--- config.mk ---
export PLATFORM = asap7
export DESIGN_NAME = rv32_mc_ctrl
export DESIGN_NICKNAME = d
export VERILOG_FILES = /design/src/rtl/rv32_ctrl_pkg.sv /design/src/rtl/rv32_inst_decode.sv /design/src/rtl/rv32_mc_ctrl.sv
export SDC_FILE = /design/constraint.sdc
export NUM_CORES = 1
export LEC_CHECK = 0
export ABC_AREA = 1
export BUFFER_PORTS_ARGS = -buffer_cell BUFx2_ASAP7_75t_R
export CORE_AREA = 2 2 8.7 8.9
export CORNER = TC
export DETAILED_ROUTE_END_ITERATION = 7
export DIE_AREA = 0 0 10.7 10.9
export GPL_TIMING_DRIVEN = 0
export PLACE_DENSITY = 0.86
export REMOVE_ABC_BUFFERS = 1
export SLEW_MARGIN = 20
export SYNTH_ARGS = -nofsm -noshare
export SYNTH_HDL_FRONTEND = slang
export SYNTH_SLANG_ARGS = --single-unit
--- constraint.sdc ---
# times in ps, capacitances in fF
create_clock -name clk -period 765 [get_ports clk]
set_clock_uncertainty 10 [all_clocks]
set_input_delay 114.75 -clock clk [delete_from_list [all_inputs] [get_ports clk]]
set_output_delay 114.75 -clock clk [all_outputs]
set_load 1 [all_outputs]
--- src/rtl/rv32_ctrl_pkg.sv ---
// rtl/rv32_ctrl_pkg.sv - opcodes, ALU_OP codes, FSM states and select encodings for the RV32I multi-cycle control unit
package rv32_ctrl_pkg;

    localparam logic [6:0] OPC_R      = 7'b0110011;
    localparam logic [6:0] OPC_IARITH = 7'b0010011;
    localparam logic [6:0] OPC_LUI    = 7'b0110111;
    localparam logic [6:0] OPC_LOAD   = 7'b0000011;
    localparam logic [6:0] OPC_STORE  = 7'b0100011;
    localparam logic [6:0] OPC_BRANCH = 7'b1100011;
    localparam logic [6:0] OPC_JAL    = 7'b1101111;

    localparam logic [3:0] ALU_ADD  = 4'b0000;
    localparam logic [3:0] ALU_SLL  = 4'b0001;
    localparam logic [3:0] ALU_SLT  = 4'b0010;
    localparam logic [3:0] ALU_SLTU = 4'b0011;
    localparam logic [3:0] ALU_XOR  = 4'b0100;
    localparam logic [3:0] ALU_SRL  = 4'b0101;
    localparam logic [3:0] ALU_OR   = 4'b0110;
    localparam logic [3:0] ALU_AND  = 4'b0111;
    localparam logic [3:0] ALU_SUB  = 4'b1000;
    localparam logic [3:0] ALU_SRA  = 4'b1101;

    localparam logic [1:0] WD_ALU = 2'b00;
    localparam logic [1:0] WD_IMM = 2'b01;
    localparam logic [1:0] WD_MEM = 2'b10;
    localparam logic [1:0] WD_PC  = 2'b11;

    localparam logic PC_PLUS4  = 1'b0;
    localparam logic PC_TARGET = 1'b1;

    localparam logic [2:0] IMM_I = 3'b000;
    localparam logic [2:0] IMM_S = 3'b001;
    localparam logic [2:0] IMM_B = 3'b010;
    localparam logic [2:0] IMM_U = 3'b011;
    localparam logic [2:0] IMM_J = 3'b100;

    typedef enum logic [2:0] {
        CLS_R, CLS_IARITH, CLS_LUI, CLS_LOAD, CLS_STORE, CLS_BRANCH, CLS_JAL, CLS_ILL
    } op_class_t;

    typedef enum logic [3:0] {
        S_IDLE, S_FETCH, S_DECODE, S_EXEC, S_WB_ALU, S_WB_LUI, S_MEM_ADDR,
        S_MEM_RD, S_WB_MEM, S_MEM_WR, S_BR, S_JMP, S_TRAP
    } state_t;

    function automatic logic [2:0] imm_type_of(input op_class_t c);
        case (c)
            CLS_STORE:  return IMM_S;
            CLS_BRANCH: return IMM_B;
            CLS_LUI:    return IMM_U;
            CLS_JAL:    return IMM_J;
            default:    return IMM_I;
        endcase
    endfunction

endpackage

--- src/rtl/rv32_inst_decode.sv ---
// rtl/rv32_inst_decode.sv - combinational opcode classification, ALU_OP selection and legality check
module rv32_inst_decode
    import rv32_ctrl_pkg::*;
(
    input  logic [31:0] inst,
    output op_class_t   op_class,
    output logic [3:0]  alu_op,
    output logic        legal
);

    logic [6:0] opcode;
    logic [6:0] funct7;
    logic [2:0] funct3;
    logic       f7_zero;
    logic       f7_alt;
    logic       unused_inst_bits;

    assign opcode  = inst[6:0];
    assign funct3  = inst[14:12];
    assign funct7  = inst[31:25];
    assign f7_zero = (funct7 == 7'b0000000);
    assign f7_alt  = (funct7 == 7'b0100000);
    assign unused_inst_bits = ^{inst[24:15], inst[11:7]};

    always_comb begin
        op_class = CLS_ILL;
        alu_op   = ALU_ADD;
        legal    = 1'b0;
        case (opcode)
            OPC_R: begin
                op_class = CLS_R;
                alu_op   = {inst[30], funct3};
                legal    = f7_zero | (f7_alt & ((funct3 == 3'b000) | (funct3 == 3'b101)));
            end
            OPC_IARITH: begin
                op_class = CLS_IARITH;
                // only the shifts carry a funct7 field; elsewhere bit 30 is immediate data
                if ((funct3 == 3'b001) || (funct3 == 3'b101)) begin
                    alu_op = {inst[30], funct3};
                    legal  = f7_zero | (f7_alt & (funct3 == 3'b101));
                end else begin
                    alu_op = {1'b0, funct3};
                    legal  = 1'b1;
                end
            end
            OPC_LUI: begin
                op_class = CLS_LUI;
                legal    = 1'b1;
            end
            OPC_LOAD: begin
                op_class = CLS_LOAD;
                legal    = (funct3 == 3'b010);
            end
            OPC_STORE: begin
                op_class = CLS_STORE;
                legal    = (funct3 == 3'b010);
            end
            OPC_BRANCH: begin
                op_class = CLS_BRANCH;
                alu_op   = ALU_SUB;
                legal    = (funct3 == 3'b000) || (funct3 == 3'b001);
            end
            OPC_JAL: begin
                op_class = CLS_JAL;
                legal    = 1'b1;
            end
            default: ;
        endcase
        if (!legal) begin
            op_class = CLS_ILL;
            alu_op   = ALU_ADD;
        end
    end

endmodule

--- src/rtl/rv32_mc_ctrl.sv ---
// rtl/rv32_mc_ctrl.sv - multi-cycle RV32I control FSM with registered strobes, selects and ALU_OP
module rv32_mc_ctrl
    import rv32_ctrl_pkg::*;
#(
    parameter bit HALT_ON_ILLEGAL = 1'b1
) (
    input  logic        clk,
    input  logic        rst_n,
    input  logic [31:0] inst,
    input  logic        ZF,
    output logic        IR_Write,
    output logic        PC_Write,
    output logic        PC0_Write,
    output logic        Reg_Write,
    output logic        Mem_Write,
    output logic [3:0]  ALU_OP,
    output logic        rs2_imm_s,
    output logic [1:0]  w_data_s,
    output logic        pc_s,
    output logic [2:0]  imm_type,
    output logic        illegal
);

    op_class_t dec_class;
    logic [3:0] dec_alu_op;
    logic       dec_legal;

    rv32_inst_decode u_decode (
        .inst     (inst),
        .op_class (dec_class),
        .alu_op   (dec_alu_op),
        .legal    (dec_legal)
    );

    state_t     state_q, state_d;
    op_class_t  cls_q, cls_d;
    logic       bne_q, bne_d;
    logic [3:0] alu_op_q, alu_op_d;
    logic [2:0] imm_type_q, imm_type_d;
    logic       ir_write_q, ir_write_d;
    logic       pc_write_q, pc_write_d;
    logic       pc0_write_q, pc0_write_d;
    logic       reg_write_q, reg_write_d;
    logic       mem_write_q, mem_write_d;
    logic       rs2_imm_s_q, rs2_imm_s_d;
    logic [1:0] w_data_s_q, w_data_s_d;
    logic       pc_s_q, pc_s_d;
    logic       illegal_q, illegal_d;
    logic       br_taken;

    always_comb begin
        state_d    = state_q;
        cls_d      = cls_q;
        bne_d      = bne_q;
        alu_op_d   = alu_op_q;
        imm_type_d = imm_type_q;
        illegal_d  = 1'b0;
        case (state_q)
            S_IDLE:   state_d = S_FETCH;
            S_FETCH:  state_d = S_DECODE;
            S_DECODE: begin
                cls_d      = dec_class;
                bne_d      = inst[12];
                alu_op_d   = dec_alu_op;
                imm_type_d = imm_type_of(dec_class);
                case (dec_class)
                    CLS_R, CLS_IARITH:    state_d = S_EXEC;
                    CLS_LUI:              state_d = S_WB_LUI;
                    CLS_LOAD, CLS_STORE:  state_d = S_MEM_ADDR;
                    CLS_BRANCH:           state_d = S_BR;
                    CLS_JAL:              state_d = S_JMP;
                    default: begin
                        illegal_d = 1'b1;
                        state_d   = HALT_ON_ILLEGAL ? S_TRAP : S_FETCH;
                    end
                endcase
            end
            S_EXEC:     state_d = S_WB_ALU;
            S_MEM_ADDR: state_d = (cls_q == CLS_LOAD) ? S_MEM_RD : S_MEM_WR;
            S_MEM_RD:   state_d = S_WB_MEM;
            S_WB_ALU, S_WB_LUI, S_WB_MEM, S_MEM_WR, S_BR, S_JMP: state_d = S_FETCH;
            S_TRAP:     state_d = S_TRAP;
            default:    state_d = S_IDLE;
        endcase

        // outputs are registered, so they are decoded from the state being entered
        ir_write_d  = (state_d == S_FETCH);
        pc0_write_d = (state_d == S_FETCH);
        pc_write_d  = (state_d == S_FETCH) || (state_d == S_JMP);
        pc_s_d      = ((state_d == S_BR) || (state_d == S_JMP)) ? PC_TARGET : PC_PLUS4;
        reg_write_d = (state_d inside {S_WB_ALU, S_WB_LUI, S_WB_MEM, S_JMP});
        mem_write_d = (state_d == S_MEM_WR);
        // ALU_B stays on the immediate through the whole sequence so ALU_F is stable at write time
        rs2_imm_s_d = ((state_d inside {S_EXEC, S_WB_ALU}) && (cls_d == CLS_IARITH)) ||
                      (state_d inside {S_MEM_ADDR, S_MEM_RD, S_MEM_WR, S_WB_MEM});
        case (state_d)
            S_WB_LUI: w_data_s_d = WD_IMM;
            S_WB_MEM: w_data_s_d = WD_MEM;
            S_JMP:    w_data_s_d = WD_PC;
            default:  w_data_s_d = WD_ALU;
        endcase
    end

    always_ff @(posedge clk or negedge rst_n) begin
        if (!rst_n) begin
            state_q     <= S_IDLE;
            cls_q       <= CLS_R;
            bne_q       <= 1'b0;
            alu_op_q    <= ALU_ADD;
            imm_type_q  <= IMM_I;
            ir_write_q  <= 1'b0;
            pc_write_q  <= 1'b0;
            pc0_write_q <= 1'b0;
            reg_write_q <= 1'b0;
            mem_write_q <= 1'b0;
            rs2_imm_s_q <= 1'b0;
            w_data_s_q  <= WD_ALU;
            pc_s_q      <= PC_PLUS4;
            illegal_q   <= 1'b0;
        end else begin
            state_q     <= state_d;
            cls_q       <= cls_d;
            bne_q       <= bne_d;
            alu_op_q    <= alu_op_d;
            imm_type_q  <= imm_type_d;
            ir_write_q  <= ir_write_d;
            pc_write_q  <= pc_write_d;
            pc0_write_q <= pc0_write_d;
            reg_write_q <= reg_write_d;
            mem_write_q <= mem_write_d;
            rs2_imm_s_q <= rs2_imm_s_d;
            w_data_s_q  <= w_data_s_d;
            pc_s_q      <= pc_s_d;
            illegal_q   <= illegal_d;
        end
    end

    // ZF only settles once the ALU sees the branch operands, so the taken term is combinational
    assign br_taken  = (state_q == S_BR) && (bne_q ? ~ZF : ZF);

    assign IR_Write  = ir_write_q;
    assign PC_Write  = pc_write_q | br_taken;
    assign PC0_Write = pc0_write_q;
    assign Reg_Write = reg_write_q;
    assign Mem_Write = mem_write_q;
    assign ALU_OP    = alu_op_q;
    assign rs2_imm_s = rs2_imm_s_q;
    assign w_data_s  = w_data_s_q;
    assign pc_s      = pc_s_q;
    assign imm_type  = imm_type_q;
    assign illegal   = illegal_q;

endmodule

==> impl_metrics.ini, run 1 <==
[run_status]
outcome = finished clean

[final_layout]
area.growth.synth_to_final_pct = 19.7
final_cell_area_um2 = 30.0
drive_above_1_share_pct = 29.8
n_antenna_cell = 0
nets = 298

[place]
dpl_cell_area_um2 = 29.7
port_buffers = 36
hpwl_um = 380
post-place-ws_ps = 391
gp_congestion = 0.542

[timing]
tns_ps = 0
setup_viol = 0
slew_headroom_pct = 66.5
finalCritPeriodShare_pct = 48.4
rsz0062_at_grt = no
worstMarginPinSlew_ps = 107
setup_ws_ps = 394
fmax_mhz = 2700
final_max_slew_viol_count = 0
hold_viol = 0
layout_min_cycle_time_ps = 371

[critical_path]
crit_family = flip-flops
critical_path_class = flop to output pin
crit_chain = INVx2 > NOR2x1 > INVx1 > OR3x1 > NAND2x1 > BUFx2
crit_slowest_cell = DFFASRHQNx1
ff2ff_setup_slack_ps = 400
cp_slowest_stage_delay_ps = 77
path_max_fanout = 3
endpoint_kind = output pin
start_kind = flop
critPathRequiredTime_ps = 640
startpoint = state_q[0]
worstPathArrival_ps = 246
r2r-start = state_q[0]
cp.buffers_inverters = 3

[clock_tree]
clock-root-buffer = BUFx2
cts_tree = built
ctsResizeCount = 0
cts.sinks = 24
cts_hold_buf = 0
path_clk_slew_ps = 42
clock_path_buffers = 2
clkLatencyLatePin_ps = 50
htreeDepth = 1
cts_setup_buffers = 0
numCtsBuffers = 3

[yosys]
synth.top_cell.area_share_pct = 36.3
yosysTopAreaCell = DFFASRHQNx1
postSynth.asyncResetShare_pct = 100
syn_area_um2 = 25.1
synthCells = 203
synth_seq_cells = 24
synth-main-ff-cell = DFFASRHQNx1
synth.yosys.seq_area_share_pct = 36.3
synth_cell_types = 29
syn_avg_cell_area_um2 = 0.124
synth.area.top_cells = DFFASRHQNx1 36%, NOR2x1 7.7%, INVx1 7.5%
yosysWarningCount = 1

[detailed_routing]
drtIter0Drc = 13
ant_nets = 0
viasPerCell = 5.44
wl_per_cell_um = 1.38
wl_um = 428
drt_pass1_iterations = 2
drc = 0
vias = 1686

[hold_path]
min-delay-start = ALU_OP[3]
hold_path.class = flop to flop

[pwr]
vdd_drop_max_v = 0.000925
combPwrFrac_pct = 52.5
p_total_mw = 0.129
power_density_nw_per_um2 = 4300
cellLeakagePower_nw = 21.9
power_frac_clock_pct = 12.4
power_frac_seq_pct = 35.1
p_switching_mw = 0.0575
p_int_mw = 0.0716
p_sw_share_pct = 44.5

[floorplanning]
core_area_um2 = 43.0
start_util_pct = 58.3
die_w_um = 10.7
io-pin-count = 52
dieArea_um2 = 117
die_y_um = 10.9
rows = 24

[global_route]
grt_max_degree = 25
grt.overflow.total = 0
grt_pass1_vias = 1631
grt_first_pass_wirelength_um = 714
grtUsageTotal_pct = 4.63

[run]
drv_cap = 0
[cell families (layout without fill, tap and decap cells)]
kind of cell / after synthesis / in the layout / synth area share [%]
AOI/OAI and AO/OA: 43 / 43 / 19.2
xor gates and xnor gates: 1 / 1 / 0.639
buffers and inverters: 57 / 93 / 11.5
DFF: 24 / 24 / 36.3
other: 1 / 24 / 0.174
and+or+nand+nor: 77 / 77 / 32.2
[per-stage QoR]
stage                     utilization (%)  std cells  hold slack, ps
after floorplan                         -        222            44.8
after global placement               69.1        306            48.6
after detailed placement             69.1        306            48.7
after CTS                            69.8        310            45.7
after global routing                 69.8        310            47.7
final                                69.8        310            45.6
[layout by cell type, fill, tap and decap left out]
master       count
DFFASRHQNx1     24
OAI21x1         15
AO22x1           3
NOR3x1           2
NOR2x2           6
INVx3            2
AND2x2           6
OR3x1            3
NAND2x1         16
AOI21x1         12
AOI22x1          1
AND3x1           7
INVx4            1
XOR2x2           1
AND2x4           2
NAND3x2          1
NOR2x1          22
OR4x1            2
OA21x2           5
INVx1           43
NAND2x2          5
OR2x2            2
NAND3x1          3
BUFx2           39
AO21x1           7
TIEHIx1         24
INVx2            8
[cell type report]
cell class	count	area (um^2)
repair buffers	36	2.62
well taps	48	1.40
clock inverters	1	0.0729
multi-input cells	121	13.1
flip-flops and latches	24	9.10
inverters	53	2.51
fillers	251	13.0
clock buffers	3	0.219
tie cells	24	1.05
[per-layer routing]
metal | vias up | routed length (um) | global-route usage, %
M1 | 710 | - | -
M2 | 866 | 144 | 9.17
M3 | 91 | 216 | 9.42
M4 | 19 | 49 | 1.93
M5 | 0 | 16 | 1.98
M6 | 0 | 0 | 0
M7 | - | 0 | 0
[synth_stat cells (all sizes together), types with 2 or more instances]
master,count
NAND2,21
AO21,7
NAND3,4
INV,53
OR3,3
OR4,2
DFFASRHQN,24
AOI21,12
AND3,7
BUF,4
OA21,5
NOR3,2
AO22,3
AND2,8
OR2,2
OAI21,15
NOR2,28
[worst paths after layout]
kind                               end  depth (start not counted)
max reg2reg                w_data_s[0]                         10
min                          ALU_OP[3]                          1
max in group asynchronous   state_q[2]                          1
min in group asynchronous    PC0_Write                          1
max                           PC_Write                          6
min reg2reg                  ALU_OP[3]                          1
[worst register-to-register path: stages, from the launching register on]
cell	delay, ps
DFFASRHQNx1	80
INVx2	19
NOR2x1	16
INVx1	22
NOR2x2	38
INVx2	53
NOR2x1	35
OAI21x1	21
NAND2x2	19
OR2x2	27
OAI21x1	12
[state kept, by name (all words and copies together), names as in the netlist]
signal and count:
Mem_Write 1, ALU_OP 4, bne_q 1, illegal 1
Reg_Write 1, cls_q 3, PC0_Write 1, w_data_s 2
pc_s 1, rs2_imm_s 1, pc_write_q 1, state_q 4
imm_type 3
[power groups by stage]
stage               combinational, mW  sequential (mW)  clock, mW
floorplan                      0.0536           0.0459          0
CTS                            0.0684           0.0454     0.0163
detailed placement             0.0682           0.0466          0
global placement               0.0672           0.0464          0
finish                         0.0677           0.0453     0.0161
global route                   0.0718           0.0459     0.0174
Note: power is estimated with default switching activity, not from simulation.
==> run 2, diff against run 1 <==
Settings changed: CORE_AREA 2 2 8.7 8.9 to 2 2 9.3 9.5, DIE_AREA 0 0 10.7 10.9 to 0 0 11.3 11.5, PLACE_DENSITY 0.86 to 0.78.
Clock period 765 ps to 325 ps, I/O delays scaled along.
==> impl_metrics.ini, run 2 (same netlist as run 1, synthesis figures left out) <==
[run_status]
outcome = finished clean

[detailed_routing]
drt_pass1_iterations = 2
drtIter0Drc = 32
ant_nets = 0
viasPerCell = 5.34
wl_m2_um = 156
m3WireLength_um = 219
wl_um = 436
drc = 0
wl_m4_um = 41
vias = 1697
wl_per_cell_um = 1.37

[final_layout]
final_cell_area_um2 = 30.4
n_fill_cell = 312
final_common_cell = INVx1
final_cell_mix = 43 x INVx1, 40 x BUFx2, 24 x DFFASRHQNx1, 24 x TIEHIx1, 22 x NOR2x1
n_antenna_cell = 0
nets = 300
instances_no_fill = 318
drive_above_1_share_pct = 30.3
area.growth.synth_to_final_pct = 21.2

[critical_path]
start_kind = flop
endpoint_kind = flop
critPathRequiredTime_ps = 353
worstPathArrival_ps = 336
path_max_fanout = 13
critical_path_class = flop to flop

[floorplanning]
die_w_um = 11.3
dieArea_um2 = 130
start_util_pct = 47.6
die_y_um = 11.5
rows = 27
io-pin-count = 52
core_area_um2 = 52.8

[pwr]
cellLeakagePower_nw = 22.3
power_density_nw_per_um2 = 10100
vdd_drop_max_v = 0.00217

[timing]
finalCritPeriodShare_pct = 94.7
rsz0062_at_grt = no
setup_viol = 0
final_max_slew_viol_count = 0
setup_ws_ps = 17.2
tns_ps = 0
slew_headroom_pct = 67.1
worstMarginPinSlew_ps = 105
hold_slack_ps = 6.78
fmax_mhz = 3250
layout_min_cycle_time_ps = 308
hold_viol = 0

[clock_tree]
clock-root-buffer = BUFx2
path_clk_slew_ps = 43
cts.sinks = 24
clkLatencyLatePin_ps = 49
numCtsBuffers = 3
htreeDepth = 1
clock_path_buffers = 2
cts_tree = built

[place]
post-place-ws_ps = -37.3
dpl_cell_area_um2 = 29.9
placed_cells = 312
gp_congestion = 0.561
port_buffers = 36
hpwl_um = 381

[global_route]
grt_first_pass_wirelength_um = 738
grtUsageTotal_pct = 4.28
grt.overflow.total = 0
grt_max_degree = 25
grt_pass1_vias = 1726

[run]
drv_cap = 0

[hold_path]
hold_path.class = input port to flop
run 2: changes by cell type in the layout (fill, tap and decap cells not counted):
| cell | before | now |
|---|---|---|
| INVx4 | 1 | 2 |
| BUFx3 | 0 | 1 |
| BUFx2 | 39 | 40 |
| INVx2 | 8 | 7 |
run 2: final cells by class:
type                    count  area, um^2  share of cell area, %
clock buffers               3       0.219                  0.719
inverters                  53        2.54                   8.35
multi-input cells         121        13.1                   43.0
flip-flops and latches     24        9.10                   29.9
tie cells                  24        1.05                   3.45
well taps                  54        1.57                   5.18
repair buffers             38        2.78                   9.16
clock inverters             1      0.0729                  0.240
run 2: path summary, 6_finish.rpt:
check / from / endpoint / slack (ps) / cells after the start
min in group asynchronous: rst_n / PC0_Write / 11 / 2
max in group asynchronous: rst_n / ALU_OP[0] / 266 / 2
hold reg to reg: ALU_OP[3] / ALU_OP[3] / 47 / 1
hold / removal: inst[12] / ALU_OP[0] / 7 / 2
setup reg to reg: state_q[0] / w_data_s[0] / 17 / 10
setup / recovery: state_q[0] / w_data_s[0] / 17 / 10
run 2: what timing repair did:
action                                 CTS  global route
setup buffers                            1             0
setup endpoints to repair                4             0
hold buffers                             1             0
gates resized for setup                  2             0
endpoints found under the hold margin   24             0
run 2: per-layer routing:
layer / part of all wire (%) / track usage [%]
M2: 36 / 8.16
M3: 50 / 9.02
M4: 9.4 / 1.66
M5: 4.1 / 1.97
M6: 0 / 0
M7: 0 / 0
run 2: worst max-delay path: stages (launching register included):
cell and delay (ps):
DFFASRHQNx1 80, INVx2 18, NOR2x1 17, INVx1 23, NOR2x2 20, INVx4 23, NOR2x1 26, OAI21x1 19
NAND2x2 18, OR2x2 27, OAI21x1 12
run 2: where the power goes:
part	switching, mW	internal [mW]	leakage, nW
combinational	0.0954	0.0652	18.2
sequential	0.0128	0.0941	3.82
clock	0.0271	0.0109	0.281
total	0.135	0.170	22.3
run 2: through the flow:
stage / power, mW / utilization (%)
floorplan: 0.234 / -
global placement: 0.267 / 56.7
detailed placement: 0.269 / 56.7
CTS: 0.308 / 57.6
global route: 0.320 / 57.6
finish: 0.306 / 57.6
==> run 3, diff against run 2 <==
Settings changed: CORE_AREA 2 2 9.3 9.5 to 2 2 12.3 7.4, DIE_AREA 0 0 11.3 11.5 to 0 0 14.3 9.4, SLEW_MARGIN 20 to 25, TNS_END_PERCENT set to 10.
==> impl_metrics.ini, run 3 (same netlist as run 1, synthesis figures left out) <==
[critical_path]
critPathRequiredTime_ps = 266
crit_chain = INVx2 > NOR2x1 > INVx1 > OR3x1 > NAND2x1 > BUFx2
endpoint_kind = output pin
path_max_fanout = 3
r2r-end = w_data_s[0]
reg2reg_depth = 10
cp_slowest_stage_delay_ps = 76
worstPathArrival_ps = 245
critical_path_class = flop to output pin
crit_slowest_cell = DFFASRHQNx1
start_kind = flop
r2r-start = state_q[0]
ff2ff_setup_slack_ps = 22

[final_layout]
final_cell_mix = 43 x INVx1, 40 x BUFx2, 24 x DFFASRHQNx1, 24 x TIEHIx1, 22 x NOR2x1
instances_no_fill = 302
fin_util_pct = 57.2
area.growth.synth_to_final_pct = 19.3
nets = 300
n_fill_cell = 304
drive_above_1_share_pct = 30.3
n_antenna_cell = 0
final_common_cell = INVx1
final_cell_area_um2 = 29.9

[timing]
finalCritPeriodShare_pct = 93.5
fmax_mhz = 3290
setup_viol = 0
slew_headroom_pct = 65.9
hold_slack_ps = 3.83
tns_ps = 0
rsz0062_at_grt = no
worstMarginPinSlew_ps = 109
layout_min_cycle_time_ps = 304
hold_viol = 0
final_max_slew_viol_count = 0
setup_ws_ps = 21.0

[detailed_routing]
drc = 0
viasPerCell = 5.81
wl_m2_um = 239
wl_m4_um = 52
ant_nets = 0
drt_pass1_iterations = 3
m3WireLength_um = 183
drtIter0Drc = 43
wl_per_cell_um = 1.63
wl_um = 493
vias = 1756

[global_route]
grt_max_degree = 25
grt.overflow.total = 0
grt_pass1_vias = 1562
grt_first_pass_wirelength_um = 799
grtUsageTotal_pct = 4.58

[floorplanning]
start_util_pct = 47.9
die_w_um = 14.3
rows = 19
dieArea_um2 = 134
core_area_um2 = 52.4
io-pin-count = 52
die_y_um = 9.40

[place]
dpl_cell_area_um2 = 29.5
hpwl_um = 434
placed_cells = 296
gp_congestion = 0.553
port_buffers = 36
post-place-ws_ps = -32.5

[pwr]
vdd_drop_max_v = 0.00330
p_total_mw = 0.309
cellLeakagePower_nw = 22.3
power_density_nw_per_um2 = 10300

[hold_path]
min-delay-start = inst[12]
worstHoldPathCells = 2
hold_path.class = input port to flop
hold-path-endpoint = ALU_OP[0]

[clock_tree]
htreeDepth = 1
clock-root-buffer = BUFx2
cts_tree = built
clkLatencyLatePin_ps = 51
cts.sinks = 24
clock_path_buffers = 2
path_clk_slew_ps = 44
numCtsBuffers = 3

[run_status]
outcome = finished clean

[run]
drv_cap = 0
-- run 3: area by class of cell --
type                    count  area (um^2)  share of cell area [%]
clock buffers               3        0.219                   0.731
repair buffers             38         2.78                    9.30
clock inverters             1       0.0729                   0.244
flip-flops and latches     24         9.10                    30.4
multi-input cells         121         13.1                    43.6
well taps                  38         1.11                    3.70
tie cells                  24         1.05                    3.51
inverters                  53         2.54                    8.48
-- run 3: critical path, delay by kind of cell (launching register included) --
| family | cells | cell delay, ps |
|---|---|---|
| flops | 1 | 76 |
| buf+inv | 3 | 56 |
| simple gates | 3 | 62 |
-- run 3: worst max path at each step --
stage,startpoint,to,slack (ps),cells past startpoint
6_report,state_q[0],PC_Write,21,6
3_5_place_dp,state_q[0],w_data_s[0],-32,10
4_1_cts,state_q[0],PC_Write,20,6
3_3_place_gp,state_q[0],w_data_s[0],-29,10
5_1_grt,state_q[0],PC_Write,9,6
2_1_floorplan,state_q[0],w_data_s[0],-3,10
-- run 3: power by group --
part / switching, mW / internal [mW] / total [mW]
logic: 0.0979 / 0.0652 / 0.163
registers: 0.0126 / 0.0941 / 0.107
clock network: 0.0279 / 0.0109 / 0.0389
total: 0.138 / 0.170 / 0.309
-- run 3: layer usage --
| metal | vias up | global-route usage, % | part of all wire [%] |
|---|---|---|---|
| M5 | 0 | 0.894 | 3.7 |
| M6 | 0 | 0 | 0 |
| M2 | 919 | 12.4 | 48 |
| M3 | 104 | 7.01 | 37 |
| M4 | 19 | 2.10 | 11 |
| M1 | 714 | - | - |
| M7 | - | 0 | 0 |
-- run 3: timing repair --
item	4_1_cts	5_1_grt
setup buffers	1	0
gates resized for setup	2	0
hold buffers	1	0
endpoints found under the hold margin	24	0
endpoints found under the setup margin	4	0
